`config.mk`:
```
export PLATFORM = ihp-sg13g2
export DESIGN_NAME = dmem_access_ctrl
export DESIGN_NICKNAME = d
export VERILOG_FILES = /design/src/rtl/dmem_access_ctrl.sv
export SDC_FILE = /design/constraint.sdc
export NUM_CORES = 1
export LEC_CHECK = 0
export BUFFER_PORTS_ARGS = -buffer_cell sg13g2_buf_2
export CAP_MARGIN = 20
export CORE_ASPECT_RATIO = 0.5
export CORE_MARGIN = 22
export CORE_UTILIZATION = 45
export CTS_CLUSTER_DIAMETER = 40
export DETAILED_ROUTE_END_ITERATION = 7
export PLACE_DENSITY_LB_ADDON = 0.3
export SLEW_MARGIN = 20
export SYNTH_ARGS = -nofsm -noshare
export SYNTH_HDL_FRONTEND = slang
export SYNTH_SLANG_ARGS = --single-unit
```
`constraint.sdc`:
```
create_clock -name clk -period 2.2 [get_ports clk]
set_clock_uncertainty 0.05 [all_clocks]
set_input_delay 0.33 -clock clk [delete_from_list [all_inputs] [get_ports clk]]
set_output_delay 0.33 -clock clk [all_outputs]
set_load 0.005 [all_outputs]
```
`src/rtl/dmem_access_ctrl.sv`:
```
// Load/store sequencer between the single-cycle core and the data-memory bus:
// lane steering, load extension, misalignment trap and a req/ready handshake with timeout.
module dmem_access_ctrl #(
  parameter int unsigned TIMEOUT  = 255,
  parameter logic [6:0]  LOAD_OP  = 7'b0000011,
  parameter logic [6:0]  STORE_OP = 7'b0100011
) (
  input  logic        clk,
  input  logic        rst,
  input  logic [6:0]  opcode,
  input  logic [2:0]  funct3,
  input  logic [31:0] addr,
  input  logic [31:0] wdata,
  input  logic [31:0] mem_rdata,
  input  logic        mem_ready,
  output logic        mem_req,
  output logic        mem_we,
  output logic [31:0] mem_addr,
  output logic [3:0]  mem_be,
  output logic [31:0] mem_wdata,
  output logic [31:0] read_ddt,
  output logic        pc_enable,
  output logic        reg_write_load,
  output logic        mem_err
);

  // state | meaning
  // IDLE  | decode current instruction, retire non-memory ops
  // WAIT  | bus request outstanding, counting toward timeout
  // DONE  | memory op retires (pc_enable for one cycle)
  // ERR   | sticky fault, core frozen until reset
  typedef enum logic [1:0] {IDLE, WAIT, DONE, ERR} state_t;

  localparam logic [7:0] TO_LAST = 8'(TIMEOUT - 1);

  state_t      state_q, state_d;
  logic [7:0]  cnt_q, cnt_d;
  logic        req_q, req_d, we_q, we_d, err_q, err_d;
  logic [31:0] addr_q, addr_d, wdata_q, wdata_d, ddt_q, ddt_d;
  logic [3:0]  be_q, be_d;
  logic [2:0]  fn_q, fn_d;
  logic [1:0]  off_q, off_d;

  logic        is_load, is_store, legal, misal, pc_raw;
  logic [3:0]  be_new;
  logic [31:0] wdata_new, shifted, fmt;
  logic [15:0] half;

  assign is_load  = (opcode == LOAD_OP);
  assign is_store = (opcode == STORE_OP);
  assign legal    = is_load ? (funct3 inside {3'b000, 3'b001, 3'b010, 3'b100, 3'b101})
                            : (funct3 inside {3'b000, 3'b001, 3'b010});
  assign misal    = ((funct3[1:0] == 2'b01) && addr[0]) ||
                    ((funct3[1:0] == 2'b10) && (addr[1:0] != 2'b00));

  always_comb begin
    be_new    = 4'b1111;
    wdata_new = wdata;
    case (funct3[1:0])
      2'b00: begin
        be_new    = 4'b0001 << addr[1:0];
        wdata_new = {4{wdata[7:0]}};
      end
      2'b01: begin
        be_new    = addr[1] ? 4'b1100 : 4'b0011;
        wdata_new = {2{wdata[15:0]}};
      end
      default: ;
    endcase
  end

  // Lane selection uses the offset captured at issue, not the live address.
  always_comb begin
    shifted = mem_rdata >> {off_q, 3'b000};
    half    = off_q[1] ? mem_rdata[31:16] : mem_rdata[15:0];
    case (fn_q)
      3'b000:  fmt = {{24{shifted[7]}}, shifted[7:0]};
      3'b001:  fmt = {{16{half[15]}}, half};
      3'b100:  fmt = {24'd0, shifted[7:0]};
      3'b101:  fmt = {16'd0, half};
      default: fmt = mem_rdata;
    endcase
  end

  always_comb begin
    state_d = state_q;
    cnt_d   = cnt_q;
    req_d   = req_q;
    we_d    = we_q;
    addr_d  = addr_q;
    be_d    = be_q;
    wdata_d = wdata_q;
    ddt_d   = ddt_q;
    err_d   = err_q;
    fn_d    = fn_q;
    off_d   = off_q;
    pc_raw  = 1'b0;
    case (state_q)
      IDLE: begin
        if (!(is_load || is_store)) begin
          pc_raw = 1'b1;
        end else if (legal && !misal) begin
          state_d = WAIT;
          req_d   = 1'b1;
          we_d    = is_store;
          addr_d  = {addr[31:2], 2'b00};
          be_d    = be_new;
          wdata_d = wdata_new;
          cnt_d   = 8'd0;
          fn_d    = funct3;
          off_d   = addr[1:0];
        end else begin
          state_d = ERR;
          err_d   = 1'b1;
        end
      end
      WAIT: begin
        if (mem_ready) begin
          state_d = DONE;
          req_d   = 1'b0;
          if (!we_q) ddt_d = fmt;
        end else if (cnt_q == TO_LAST) begin
          state_d = ERR;
          req_d   = 1'b0;
          err_d   = 1'b1;
        end else begin
          cnt_d = cnt_q + 8'd1;
        end
      end
      DONE: begin
        pc_raw  = 1'b1;
        state_d = IDLE;
      end
      default: begin
        err_d = 1'b1;
        req_d = 1'b0;
      end
    endcase
  end

  always_ff @(posedge clk or negedge rst) begin
    if (!rst) begin
      state_q <= IDLE;
      cnt_q   <= 8'd0;
      req_q   <= 1'b0;
      we_q    <= 1'b0;
      addr_q  <= 32'd0;
      be_q    <= 4'b0000;
      wdata_q <= 32'd0;
      ddt_q   <= 32'd0;
      err_q   <= 1'b0;
      fn_q    <= 3'b000;
      off_q   <= 2'b00;
    end else begin
      state_q <= state_d;
      cnt_q   <= cnt_d;
      req_q   <= req_d;
      we_q    <= we_d;
      addr_q  <= addr_d;
      be_q    <= be_d;
      wdata_q <= wdata_d;
      ddt_q   <= ddt_d;
      err_q   <= err_d;
      fn_q    <= fn_d;
      off_q   <= off_d;
    end
  end

  assign mem_req        = req_q;
  assign mem_we         = we_q;
  assign mem_addr       = addr_q;
  assign mem_be         = be_q;
  assign mem_wdata      = wdata_q;
  assign read_ddt       = ddt_q;
  assign mem_err        = err_q;
  assign pc_enable      = pc_raw & rst;
  assign reg_write_load = pc_enable;

endmodule

```
==> parameters.txt, run 1 <==
Parameter                              Value

Floorplan
  Initial Util    45.9%
  X dimension of the die    259 µm
  Number of well taps    0
  Number of placement rows    28
  Floorplan die height    about 150 µm
  Core Footprint    approximately 23000 µm²
  Top-level port count    214
  Area of the die    39400 µm²

Critical path
  Capturing point of the worst reg2reg path    read_ddt[27]
  Critical Path AT    1180 ps
  Worst r2r src    state_q[0]
  Cell depth of the worst flop-to-flop path    7
  Worst-path fanout max    5
  Required time reported for the critical path endpoint    about 1800 ps
  Setup slack of the worst register-to-register path    730 ps
  Critical path endpoint category    output port
  CP Class    in2out
  Crit path launch type    input pin

Final layout
  Final Net Count    around 940
  Count of placed standard cells in the final layout, fillers left out    842
  Area Overhead vs Synth    31.7%
  Layout cell share with drive strength beyond 1    32.2%
  Final instance area    13800 µm²
  Util after Layout    roughly three fifths
  N_diodes    0
  Fill cell instance count of the final layout    1184

STA
  Number of max-fanout violations in the final report    1
  Final Hold Fails    0
  Minimum clock period after layout    about 1600 ps
  Hold slack    110 ps
  Part of the cycle the worst path needs    between 70% and 80%
  Number of pins with negative max-slew slack in the final report    0
  Slew of the pin with the lowest slew margin    360 ps
  Headroom to the max-slew limit    about 86%
  Aggregate negative setup slack    0 ps
  Setup repair after global routing missed its margin    no
  Highest Clock Rate    639 MHz
  Number of setup violations in the final report    0

Clock network
  Total clock sinks    between 100 and 150
  Clock root buffer    sg13g2_buf_8
  Setup bufs post-CTS    0
  Clock Pin Slew Worst Setup and Hold Paths    about 20 ps
  TritonCTS clock tree    done
  H-tree depth    5
  Clock buffer depth    3
  Worst skew pair latency    360 ps
  Cts bufs inserted    about 50
  Number of hold buffers added after cts    0
  PostCTS Resize Cnt    0

Route
  DRC violation count after routing    0
  Violation count after the first detailed-routing iteration    279
  Via density    5.95
  Overall routed net length    25.0 mm
  Wirelength per Cell    29.7 µm
  Post-route ant nets    0
  TritonRoute pass-1 iters    4
  Overall via count from detail_route    5011

Synth
  Mean Syn Cell Area    between 15 and 20 µm²
  Area of the mapped netlist    10400 µm²
  Warning count from the yosys run    1
  Seq cells post-synth    116
  Cells after synthesis    551
  Unique masters post-synth    32
  Post-synthesis sequential area ratio    54.4%

Global routing
  Pin count of the biggest net entering global routing    17
  Vias in the first global route    around 5200
  Total congestion overflow after global routing    0
  Global router's overall resource usage    8.31%
  Global-route wire length before repair    38.0 mm
  Initial antenna violation count    0

Min path
  Min-Delay Path Depth    2
  Start point of the worst hold path    addr[6]
  Hold Path Sink    mem_addr[6]
  Tightest Hold Check Type    in2reg

Outcome
  Result of the run    complete, but fails checks
  Violations in the final reports    fanout limit

Placement
  Instance area after placement    12200 µm²
  HPWL reported at the end of detailed placement    about 20 mm
  Final weighted congestion of routability-driven global placement    0.565
  Cell count after placement    781
  Count of port buffers added during placement    211

Run
  Number of maximum-capacitance violations    0

Power
  Worst vdd ir    7.27 mV
  Leakage    669 nW
  Total power divided by cell area    581 nW/µm²
==> worst max-delay path: stages <==
cell           delay, ps
sg13g2_buf_2          60
sg13g2_or4_1         220
sg13g2_or2_1         180
sg13g2_nor2_1        150
sg13g2_nor2_1         70
sg13g2_and2_1        100
sg13g2_buf_2          80
==> layer usage <==
layer / share of wire (%) / routed length [µm] / GRT usage [%] / vias up
Metal5: 0.012 / 3 / 0 / -
Metal3: 39 / 9810 / 11.8 / 95
Metal1: - / - / - / 2590
Metal2: 58 / 14600 / 22.5 / 2324
Metal4: 2.6 / 661 / 0.177 / 2
==> metrics by stage <==
step / total power [mW] / setup slack (ps)
after global routing: 8.32 / 544
after detailed placement: 5.03 / 362
after global placement: 5.00 / 397
final: 8.00 / 635
after floorplan: 4.39 / 733
after CTS: 8.05 / 628
==> cell type report <==
type                            count  area (µm²)  area share, %
Multi-Input combinational cell    372        4020           29.2
Tie cell                            2        14.5          0.105
Timing Repair Buffer              274        2380           17.3
Sequential cell                   116        5680           41.3
Clock buffer                       49        1500           10.9
Inverter                           17        92.5          0.673
Clock inverter                     12        65.3          0.475
==> synth_stat cells <==
cell type        count  area [µm²]
sg13g2_buf_1        27         196
sg13g2_nor4_2        1        21.8
sg13g2_mux4_1        1        38.1
sg13g2_nor2b_1      41         372
sg13g2_a21oi_2       1        14.5
sg13g2_nand3_1      36         327
sg13g2_nor3_2        2        32.7
sg13g2_inv_1        17        92.5
sg13g2_buf_16        6         272
sg13g2_buf_8         4        94.3
sg13g2_a221oi_1      7         102
sg13g2_nand4_1       3        32.7
sg13g2_buf_4         2        29.0
sg13g2_mux2_1       59        1070
sg13g2_o21ai_1      28         254
sg13g2_nor2_1       27         196
sg13g2_and4_1        1        14.5
sg13g2_buf_2         6        54.4
sg13g2_a22oi_1      20         217
sg13g2_nand2b_1      5        45.4
sg13g2_and2_1        7        63.5
sg13g2_or2_1         4        36.3
sg13g2_nand3b_1      3        38.1
sg13g2_nor3_1        4        36.3
sg13g2_nand2_1      41         298
sg13g2_a21oi_1      63         572
sg13g2_or3_1         1        12.7
sg13g2_a21o_1       13         165
sg13g2_nand2b_2      1        14.5
sg13g2_or4_1         3        43.5
sg13g2_dfrbpq_1    116        5680
sg13g2_tielo         1        7.26
==> report_power, final <==
group	total [mW]	switching, mW	internal (mW)
combinational	1.19	0.582	0.606
sequential	3.81	0.225	3.58
clock	3.01	0.839	2.17
total	8.00	1.65	6.35
==> kinds of logic after synthesis <==
family | after synthesis | synth area share [%]
other cells | 1 | 0.0695
compound gates | 132 | 12.7
flops | 116 | 54.4
mux | 60 | 10.6
simple gates | 180 | 15.2
buf+inv | 62 | 7.07
==> sequential cells by signal, summed over array words and instances, names as in the netlist <==
signal     flops
mem_wdata     32
mem_be         4
off_q          2
read_ddt      32
mem_req        1
mem_addr      30
fn_q           3
state_q        2
mem_err        1
mem_we         1
cnt_q          8
==> how the worst max path moves through the flow <==
stage               from  slack (ps)  depth (start not counted)           end
2_1_floorplan  opcode[6]         730                          7       fn_q[0]
3_3_place_gp   opcode[6]         400                          8  mem_addr[15]
3_5_place_dp   opcode[6]         360                          8  mem_addr[14]
4_1_cts        opcode[6]         630                          7     pc_enable
5_1_grt        opcode[6]         540                          7     pc_enable
6_report       opcode[6]         640                          7     pc_enable
==> placed cells by master, fill, tap and decap left out, types with 3 or more instances in the layout <==
cell             synthesis  layout
sg13g2_buf_2             6     217
sg13g2_dfrbpq_1        116     116
sg13g2_a21oi_1          63      63
sg13g2_mux2_1           59      59
sg13g2_buf_1            27      57
sg13g2_nand2_1          41      41
sg13g2_nor2b_1          41      41
sg13g2_nand3_1          36      36
sg13g2_buf_8             4      33
sg13g2_inv_1            17      29
sg13g2_o21ai_1          28      28
sg13g2_nor2_1           27      27
sg13g2_a22oi_1          20      20
sg13g2_buf_16            6      16
sg13g2_a21o_1           13      13
sg13g2_and2_1            7       7
sg13g2_a221oi_1          7       7
sg13g2_nand2b_1          5       5
sg13g2_or2_1             4       4
sg13g2_nor3_1            4       4
sg13g2_or4_1             3       3
sg13g2_nand4_1           3       3
sg13g2_nand3b_1          3       3
Note: power is estimated with default switching activity, not from simulation.
==> inputs of run 2 (changes only) <==
--- a/config.mk
+++ b/config.mk
@@ -5,6 +5,7 @@
 export SDC_FILE = /design/constraint.sdc
 export NUM_CORES = 1
 export LEC_CHECK = 0
+export ABC_AREA = 1
 export BUFFER_PORTS_ARGS = -buffer_cell sg13g2_buf_2
 export CAP_MARGIN = 20
 export CORE_ASPECT_RATIO = 0.5
==> constraint.sdc (replaced) <==
create_clock -name clk -period 1.6 [get_ports clk]
set_clock_uncertainty 0.05 [all_clocks]
set_input_delay 0.24 -clock clk [delete_from_list [all_inputs] [get_ports clk]]
set_output_delay 0.24 -clock clk [all_outputs]
set_load 0.005 [all_outputs]
==> parameters.txt, run 2 <==
Parameter                              Value

Floorplan
  Initial Util    45.6% (-0.27 points)
  Core Footprint    24300 µm² (+6.6%)
  Number of placement rows    29 (+3.6%)
  Top-level port count    214 (unchanged)
  Number of well taps    0 (unchanged)
  Floorplan die height    155 µm (+2.1%)
  X dimension of the die    266 µm (+2.4%)
  Area of the die    41200 µm² (+4.6%)

Critical path
  Slowest cell on crit path    sg13g2_dfrbpq_1
  Cell-by-cell trace of the critical path    nor2_2 > nand2_2 > nand2b_1 > inv_1 > nor2b_1 > buf_2
  Required time reported for the critical path endpoint    1310 ps (-510 ps)
  Worst-path fanout max    6 (+1)
  Critical Path AT    1200 ps (+20 ps)
  Crit path launch type    flip-flop
  Critical path endpoint category    output port
  CP Class    reg2out
  Peak per-stage delay on the critical path    210 ps (about the same)

Route
  Overall via count from detail_route    6274 (+25%)
  Overall routed net length    29.5 mm (+18%)
  Via density    5.83 (-2.0%)
  DRC violation count after routing    0 (unchanged)
  TritonRoute pass-1 iters    4 (unchanged)
  Post-route ant nets    0 (unchanged)
  Wirelength per Cell    27.4 µm (-7.8%)
  Violation count after the first detailed-routing iteration    322 (+15%)

Synth
  Mux contribution to synthesized area    2.46% (-8.2 points)
  Area fraction in compound gates after synthesis    7.52% (-5.2 points)
  Dominant cell by count in the synthesized netlist    sg13g2_nand2_1
  Unique masters post-synth    27 (-16%)
  Synthesized-area fraction occupied by and/or/nand/nor cells    29.9% (+15 points)
  Mean Syn Cell Area    15.1 µm² (-21%)
  Seq cells post-synth    116 (unchanged)
  Post-synthesis sequential area ratio    51.3% (-3.1 points)
  Share of Yosys cell area claimed by the top area cell type    51.3% (-3.1 points)
  XOR/XNOR Fraction of Synth Area    0% (unchanged)
  Cells after synthesis    735 (+33%)
  Warning count from the yosys run    1 (unchanged)
  Area of the mapped netlist    11100 µm² (+6.0%)
  Cells taking the most area after synthesis    sg13g2_dfrbpq_1, sg13g2_nand2_1, sg13g2_nand4_1
  Most used standard cells in the synthesized netlist    sg13g2_nand2_1, sg13g2_dfrbpq_1, sg13g2_nand4_1
  Dominant cell type by area after synthesis    sg13g2_dfrbpq_1
  Flip-flop cell with the highest count after synthesis    sg13g2_dfrbpq_1
  Main combinational cell family by area after synthesis    simple AND/OR/NAND/NOR gates

Clock network
  H-tree depth    5 (unchanged)
  Worst skew pair latency    360 ps (about the same)
  Clock buffer depth    3 (unchanged)
  Cts bufs inserted    49 (unchanged)
  Clock root buffer    sg13g2_buf_8
  Setup bufs post-CTS    0 (unchanged)
  TritonCTS clock tree    done
  Clock Pin Slew Worst Setup and Hold Paths    20 ps (about the same)
  Total clock sinks    116 (unchanged)

Global routing
  Vias in the first global route    6243 (+19%)
  Global-route wire length before repair    44.4 mm (+17%)
  Total congestion overflow after global routing    0 (unchanged)
  Initial antenna violation count    0 (unchanged)
  Pin count of the biggest net entering global routing    17 (unchanged)
  Global router's overall resource usage    9.32% (+1.0 points)

STA
  Slew of the pin with the lowest slew margin    412 ps (+51.6 ps)
  Minimum clock period after layout    1490 ps
  Final Hold Fails    0 (unchanged)
  Number of max-fanout violations in the final report    1 (unchanged)
  Highest Clock Rate    671 MHz
  Part of the cycle the worst path needs    93.2%
  Aggregate negative setup slack    0 ps (unchanged)
  Number of pins with negative max-slew slack in the final report    0 (unchanged)
  Headroom to the max-slew limit    83.6% (-2.1 points)
  Setup repair after global routing missed its margin    no
  Number of setup violations in the final report    0 (unchanged)

Final layout
  Final Net Count    1175 (+25%)
  Fill cell instance count of the final layout    1267 (+7.0%)
  Count of placed standard cells in the final layout, fillers left out    1076 (+28%)
  Leading cell type in the layout, fill and taps excluded    sg13g2_nand2_1
  Area taken by flip-flops and latches    5680 µm² (unchanged)
  Final instance area    15200 µm² (+10%)
  Area Overhead vs Synth    37.0%
  Multi-input logic area    4420 µm² (+10%)
  Leading cell types in the layout, fill and taps excluded    sg13g2_nand2_1, sg13g2_buf_2, sg13g2_dfrbpq_1, sg13g2_buf_1, sg13g2_inv_1
  N_diodes    0 (unchanged)
  Layout cell share with drive strength beyond 1    27.2% (-5.0 points)

Placement
  Count of port buffers added during placement    211 (unchanged)
  Instance area after placement    13300 µm² (+8.8%)
  HPWL reported at the end of detailed placement    22.9 mm (+14%)
  Cell count after placement    995 (+27%)
  Final weighted congestion of routability-driven global placement    0.570 (+0.76%)

Power
  Leakage    682 nW (+1.8%)
  Worst vdd ir    22.0 mV (+200%)
  Post-layout total power    8.30 mW (+3.8%)
  Total power divided by cell area    547 nW/µm² (-5.9%)

Outcome
  Result of the run    complete, but fails checks
  Violations in the final reports    fanout limit

Run
  Number of maximum-capacitance violations    0 (unchanged)

Min path
  Tightest Hold Check Type    in2reg
run 2: cell types whose count changed in the layout (fill, tap and decap cells not counted), sizes merged, moves of 38 or more:
cell,before,now
nand2,41,239
nand4,3,73
inv,29,78
mux2,59,15
buf,323,365
a21oi,64,26
run 2: metal layers:
metal   track usage [%]  routed length (µm)
Metal3             13.7               11900
Metal5                0                   0
Metal4            0.193                1130
Metal2             24.7               16500
run 2: cell families after synthesis:
family                 after synthesis
AO/OA/AOI/OAI                       81
flip-flops                         116
other                                1
multiplexers                        15
AND/OR/NAND/NOR                    399
buffers and inverters              123
run 2: layout make-up:
cell class,instances,area share (%)
inverter,66,2.42
tie,2,0.0957
clock buffer,49,9.92
clock inverter,12,0.431
multi-input combinational,495,29.1
timing repair buffer,336,20.5
sequential,116,37.5
run 2: metrics by stage:
stage / utilization [%] / hold WS, ps / setup WS [ps]
floorplan: - / 221 / 389
global placement: 54.6 / 223 / 139
detailed placement: 54.7 / 227 / 106
CTS: 62.5 / 3.19 / 105
global route: 62.5 / 0.0936 / 4.19
finish: 62.5 / 15.8 / 109
run 2: final timing paths:
| kind | slack [ps] | endpoint | depth (start not counted) | start |
|---|---|---|---|---|
| worst min-delay path | 20 | mem_addr[2] | 3 | addr[2] |
| worst min register to register | 230 | mem_err | 1 | mem_err |
| worst max register to register | 170 | read_ddt[22] | 6 | state_q[0] |
| min in group asynchronous | 170 | mem_wdata[0] | 2 | rst |
| worst max-delay path | 110 | reg_write_load | 6 | state_q[1] |
| max in group asynchronous | 790 | fn_q[2] | 4 | rst |
run 2: timing repair:
action                                  4_1_cts  5_1_grt
pin swaps                                     0        1
endpoints found under the hold margin        20        0
resized for setup                             2        0
endpoints found under the setup margin        2        1
hold buffers                                 20        0
run 2: where the power goes:
part,internal [mW],total (mW),switching [mW]
Clock,2.98,4.15,1.17
Combinational,0.154,0.323,0.169
Sequential,3.83,3.83,0
Total,6.96,8.30,1.34
run 2: worst max-delay path, delay by kind of cell (launching register included):
kind	cells	cell delay [ps]
DFF	1	210
buffers and inverters	2	170
and+or+nand+nor	4	470
==> inputs of run 3 (changes only) <==
--- a/config.mk
+++ b/config.mk
@@ -14,7 +14,7 @@
 export CTS_CLUSTER_DIAMETER = 40
 export DETAILED_ROUTE_END_ITERATION = 7
 export PLACE_DENSITY_LB_ADDON = 0.3
-export SLEW_MARGIN = 20
+export SLEW_MARGIN = 40
 export SYNTH_ARGS = -nofsm -noshare
 export SYNTH_HDL_FRONTEND = slang
 export SYNTH_SLANG_ARGS = --single-unit
==> constraint.sdc (replaced) <==
create_clock -name clk -period 1.58 [get_ports clk]
set_clock_uncertainty 0.05 [all_clocks]
set_input_delay 0.237 -clock clk [delete_from_list [all_inputs] [get_ports clk]]
set_output_delay 0.237 -clock clk [all_outputs]
set_load 0.005 [all_outputs]
==> parameters.txt, run 3 (same netlist as run 2, synthesis figures left out) <==
Parameter                              Value

Outcome
  Result of the run    complete, but fails checks
  Violations in the final reports    fanout limit

Min path
  Tightest Hold Check Type    in2reg

Critical path
  Critical path endpoint category    output port
  Critical Path AT    1140 ps (-60 ps)
  Required time reported for the critical path endpoint    1290 ps (-20 ps)
  Crit path launch type    flip-flop
  Worst-path fanout max    7 (+1)
  CP Class    reg2out

Power
  Total power divided by cell area    553 nW/µm² (+1.1%)
  Leakage    671 nW (-1.6%)
  Worst vdd ir    8.49 mV (-61%)

Global routing
  Vias in the first global route    6314 (+1.1%)
  Initial antenna violation count    0 (unchanged)
  Total congestion overflow after global routing    0 (unchanged)
  Global-route wire length before repair    44.4 mm (about the same)
  Global router's overall resource usage    9.35% (+0.028 points)
  Pin count of the biggest net entering global routing    17 (unchanged)

Clock network
  Clock root buffer    sg13g2_buf_8
  Cts bufs inserted    49 (unchanged)
  Clock Pin Slew Worst Setup and Hold Paths    20 ps (about the same)
  Worst skew pair latency    360 ps (about the same)
  H-tree depth    5 (unchanged)
  Clock buffer depth    3 (unchanged)
  TritonCTS clock tree    done
  Total clock sinks    116 (unchanged)

Placement
  Worst slack after detailed placement    15.7 ps (-90.5 ps)
  HPWL reported at the end of detailed placement    23.4 mm (+2.1%)
  Count of port buffers added during placement    211 (unchanged)
  Final weighted congestion of routability-driven global placement    0.573 (+0.67%)

Floorplan
  Top-level port count    214 (unchanged)
  Floorplan die height    155 µm (unchanged)
  Core Footprint    24300 µm² (unchanged)
  X dimension of the die    266 µm (unchanged)
  Area of the die    41200 µm² (unchanged)
  Number of placement rows    29 (unchanged)
  Number of well taps    0 (unchanged)
  Initial Util    45.6% (unchanged)

Route
  DRC violation count after routing    0 (unchanged)
  Overall via count from detail_route    6395 (+1.9%)
  TritonRoute pass-1 iters    5 (+1)
  Violation count after the first detailed-routing iteration    442 (+37%)
  Via density    5.90 (+1.3%)
  Overall routed net length    29.7 mm (+0.68%)
  Total Metal4 wirelength after detailed routing    1.36 mm (+20%)
  Wirelength per Cell    27.4 µm (about the same)
  Post-route ant nets    0 (unchanged)
  Metal3 Routed Length    11.9 mm (+0.45%)
  Length of routed wiring on Metal2    16.4 mm (-0.50%)

Final layout
  N_diodes    0 (unchanged)
  Final Net Count    1182 (+0.60%)
  Leading cell types in the layout, fill and taps excluded    sg13g2_nand2_1, sg13g2_buf_2, sg13g2_dfrbpq_1, sg13g2_buf_1, sg13g2_inv_1
  Leading cell type in the layout, fill and taps excluded    sg13g2_nand2_1
  Layout cell share with drive strength beyond 1    26.7% (-0.55 points)
  Area Overhead vs Synth    37.3%

STA
  Aggregate negative setup slack    0 ps (unchanged)
  Minimum clock period after layout    1430 ps
  Number of setup violations in the final report    0 (unchanged)
  Highest Clock Rate    ~700 MHz
  Number of pins with negative max-slew slack in the final report    0 (unchanged)
  Part of the cycle the worst path needs    between 90 and 100%
  Final Hold Fails    0 (unchanged)
  Post-route worst setup slack    149 ps (+39.5 ps)
  Number of max-fanout violations in the final report    1 (unchanged)
  Headroom to the max-slew limit    82.7% (-0.83 points)
  Slew of the pin with the lowest slew margin    433 ps (+20.8 ps)
  Setup repair after global routing missed its margin    no

Run
  Number of maximum-capacitance violations    0 (unchanged)
==> run 3: changes by cell type in the layout (fill, tap and decap cells not counted) <==
cell | previous run | this run
sg13g2_buf_1 | 85 | 94
sg13g2_buf_2 | 224 | 221
sg13g2_buf_4 | 3 | 5
sg13g2_buf_8 | 37 | 35
sg13g2_dlygate4sd3_1 | 20 | 21
sg13g2_nand2_1 | 235 | 236
sg13g2_nand2_2 | 4 | 3
==> run 3: layout make-up <==
cell class	count	area (µm²)
Clock inverter	12	65.3
Timing Repair Buffer	343	3150
Multi-Input combinational cell	495	4420
Sequential cell	116	5680
Fill cell	1299	9060
Clock buffer	49	1500
Tie cell	2	14.5
Inverter	66	367
==> run 3: power by group <==
group | internal [mW] | switching (mW)
Combinational | 0.158 | 0.173
Clock | 3.02 | 1.19
Sequential | 3.87 | 0
Total | 7.05 | 1.36
==> run 3: metal layers <==
metal | part of all wire, % | up-vias | track usage [%]
Metal2 | 55 | 2945 | 24.9
Metal5 | 0.0034 | - | 0
Metal3 | 40 | 214 | 13.6
Metal1 | - | 3234 | -
Metal4 | 4.6 | 2 | 0.225
==> run 3: repair_timing <==
action,4_1_cts,5_1_grt
setup buffers,0,0
resized for setup,0,1
hold endpoints to repair,21,0
setup endpoints to repair,0,2
hold buffers,21,0
==> run 3: through the flow <==
stage | total power [mW] | area (µm²) | std cells | hold slack (ps) | utilization, %
2_1_floorplan | 4.01 | 11100 | 736 | 221 | -
3_3_place_gp | 4.19 | 13300 | 1001 | 223 | 54.8
3_5_place_dp | 4.20 | 13300 | 1001 | 225 | 54.8
4_1_cts | 8.44 | 15200 | 1083 | 2.47 | 62.6
5_1_grt | 8.63 | 15200 | 1083 | 4.46 | 62.7
6_report | 8.41 | 15200 | 1083 | 15.0 | 62.7
==> run 3: final timing paths <==
kind | from | endpoint | slack, ps | depth (start not counted)
min in group asynchronous | rst | mem_addr[20] | 80 | 1
worst max register to register | state_q[0] | read_ddt[20] | 240 | 8
worst min register to register | mem_err | mem_err | 230 | 1
worst max-delay path | state_q[1] | pc_enable | 150 | 6
worst min-delay path | addr[31] | mem_addr[31] | 20 | 3
max in group asynchronous | rst | mem_addr[15] | 900 | 3
==> run 3: critical path, stage by stage, from the launching register on <==
cell and delay (ps):
sg13g2_dfrbpq_1 200, sg13g2_nor2_2 160, sg13g2_nand2_1 110, sg13g2_nand2b_1 50
sg13g2_inv_1 50, sg13g2_nor2b_1 90, sg13g2_buf_2 110
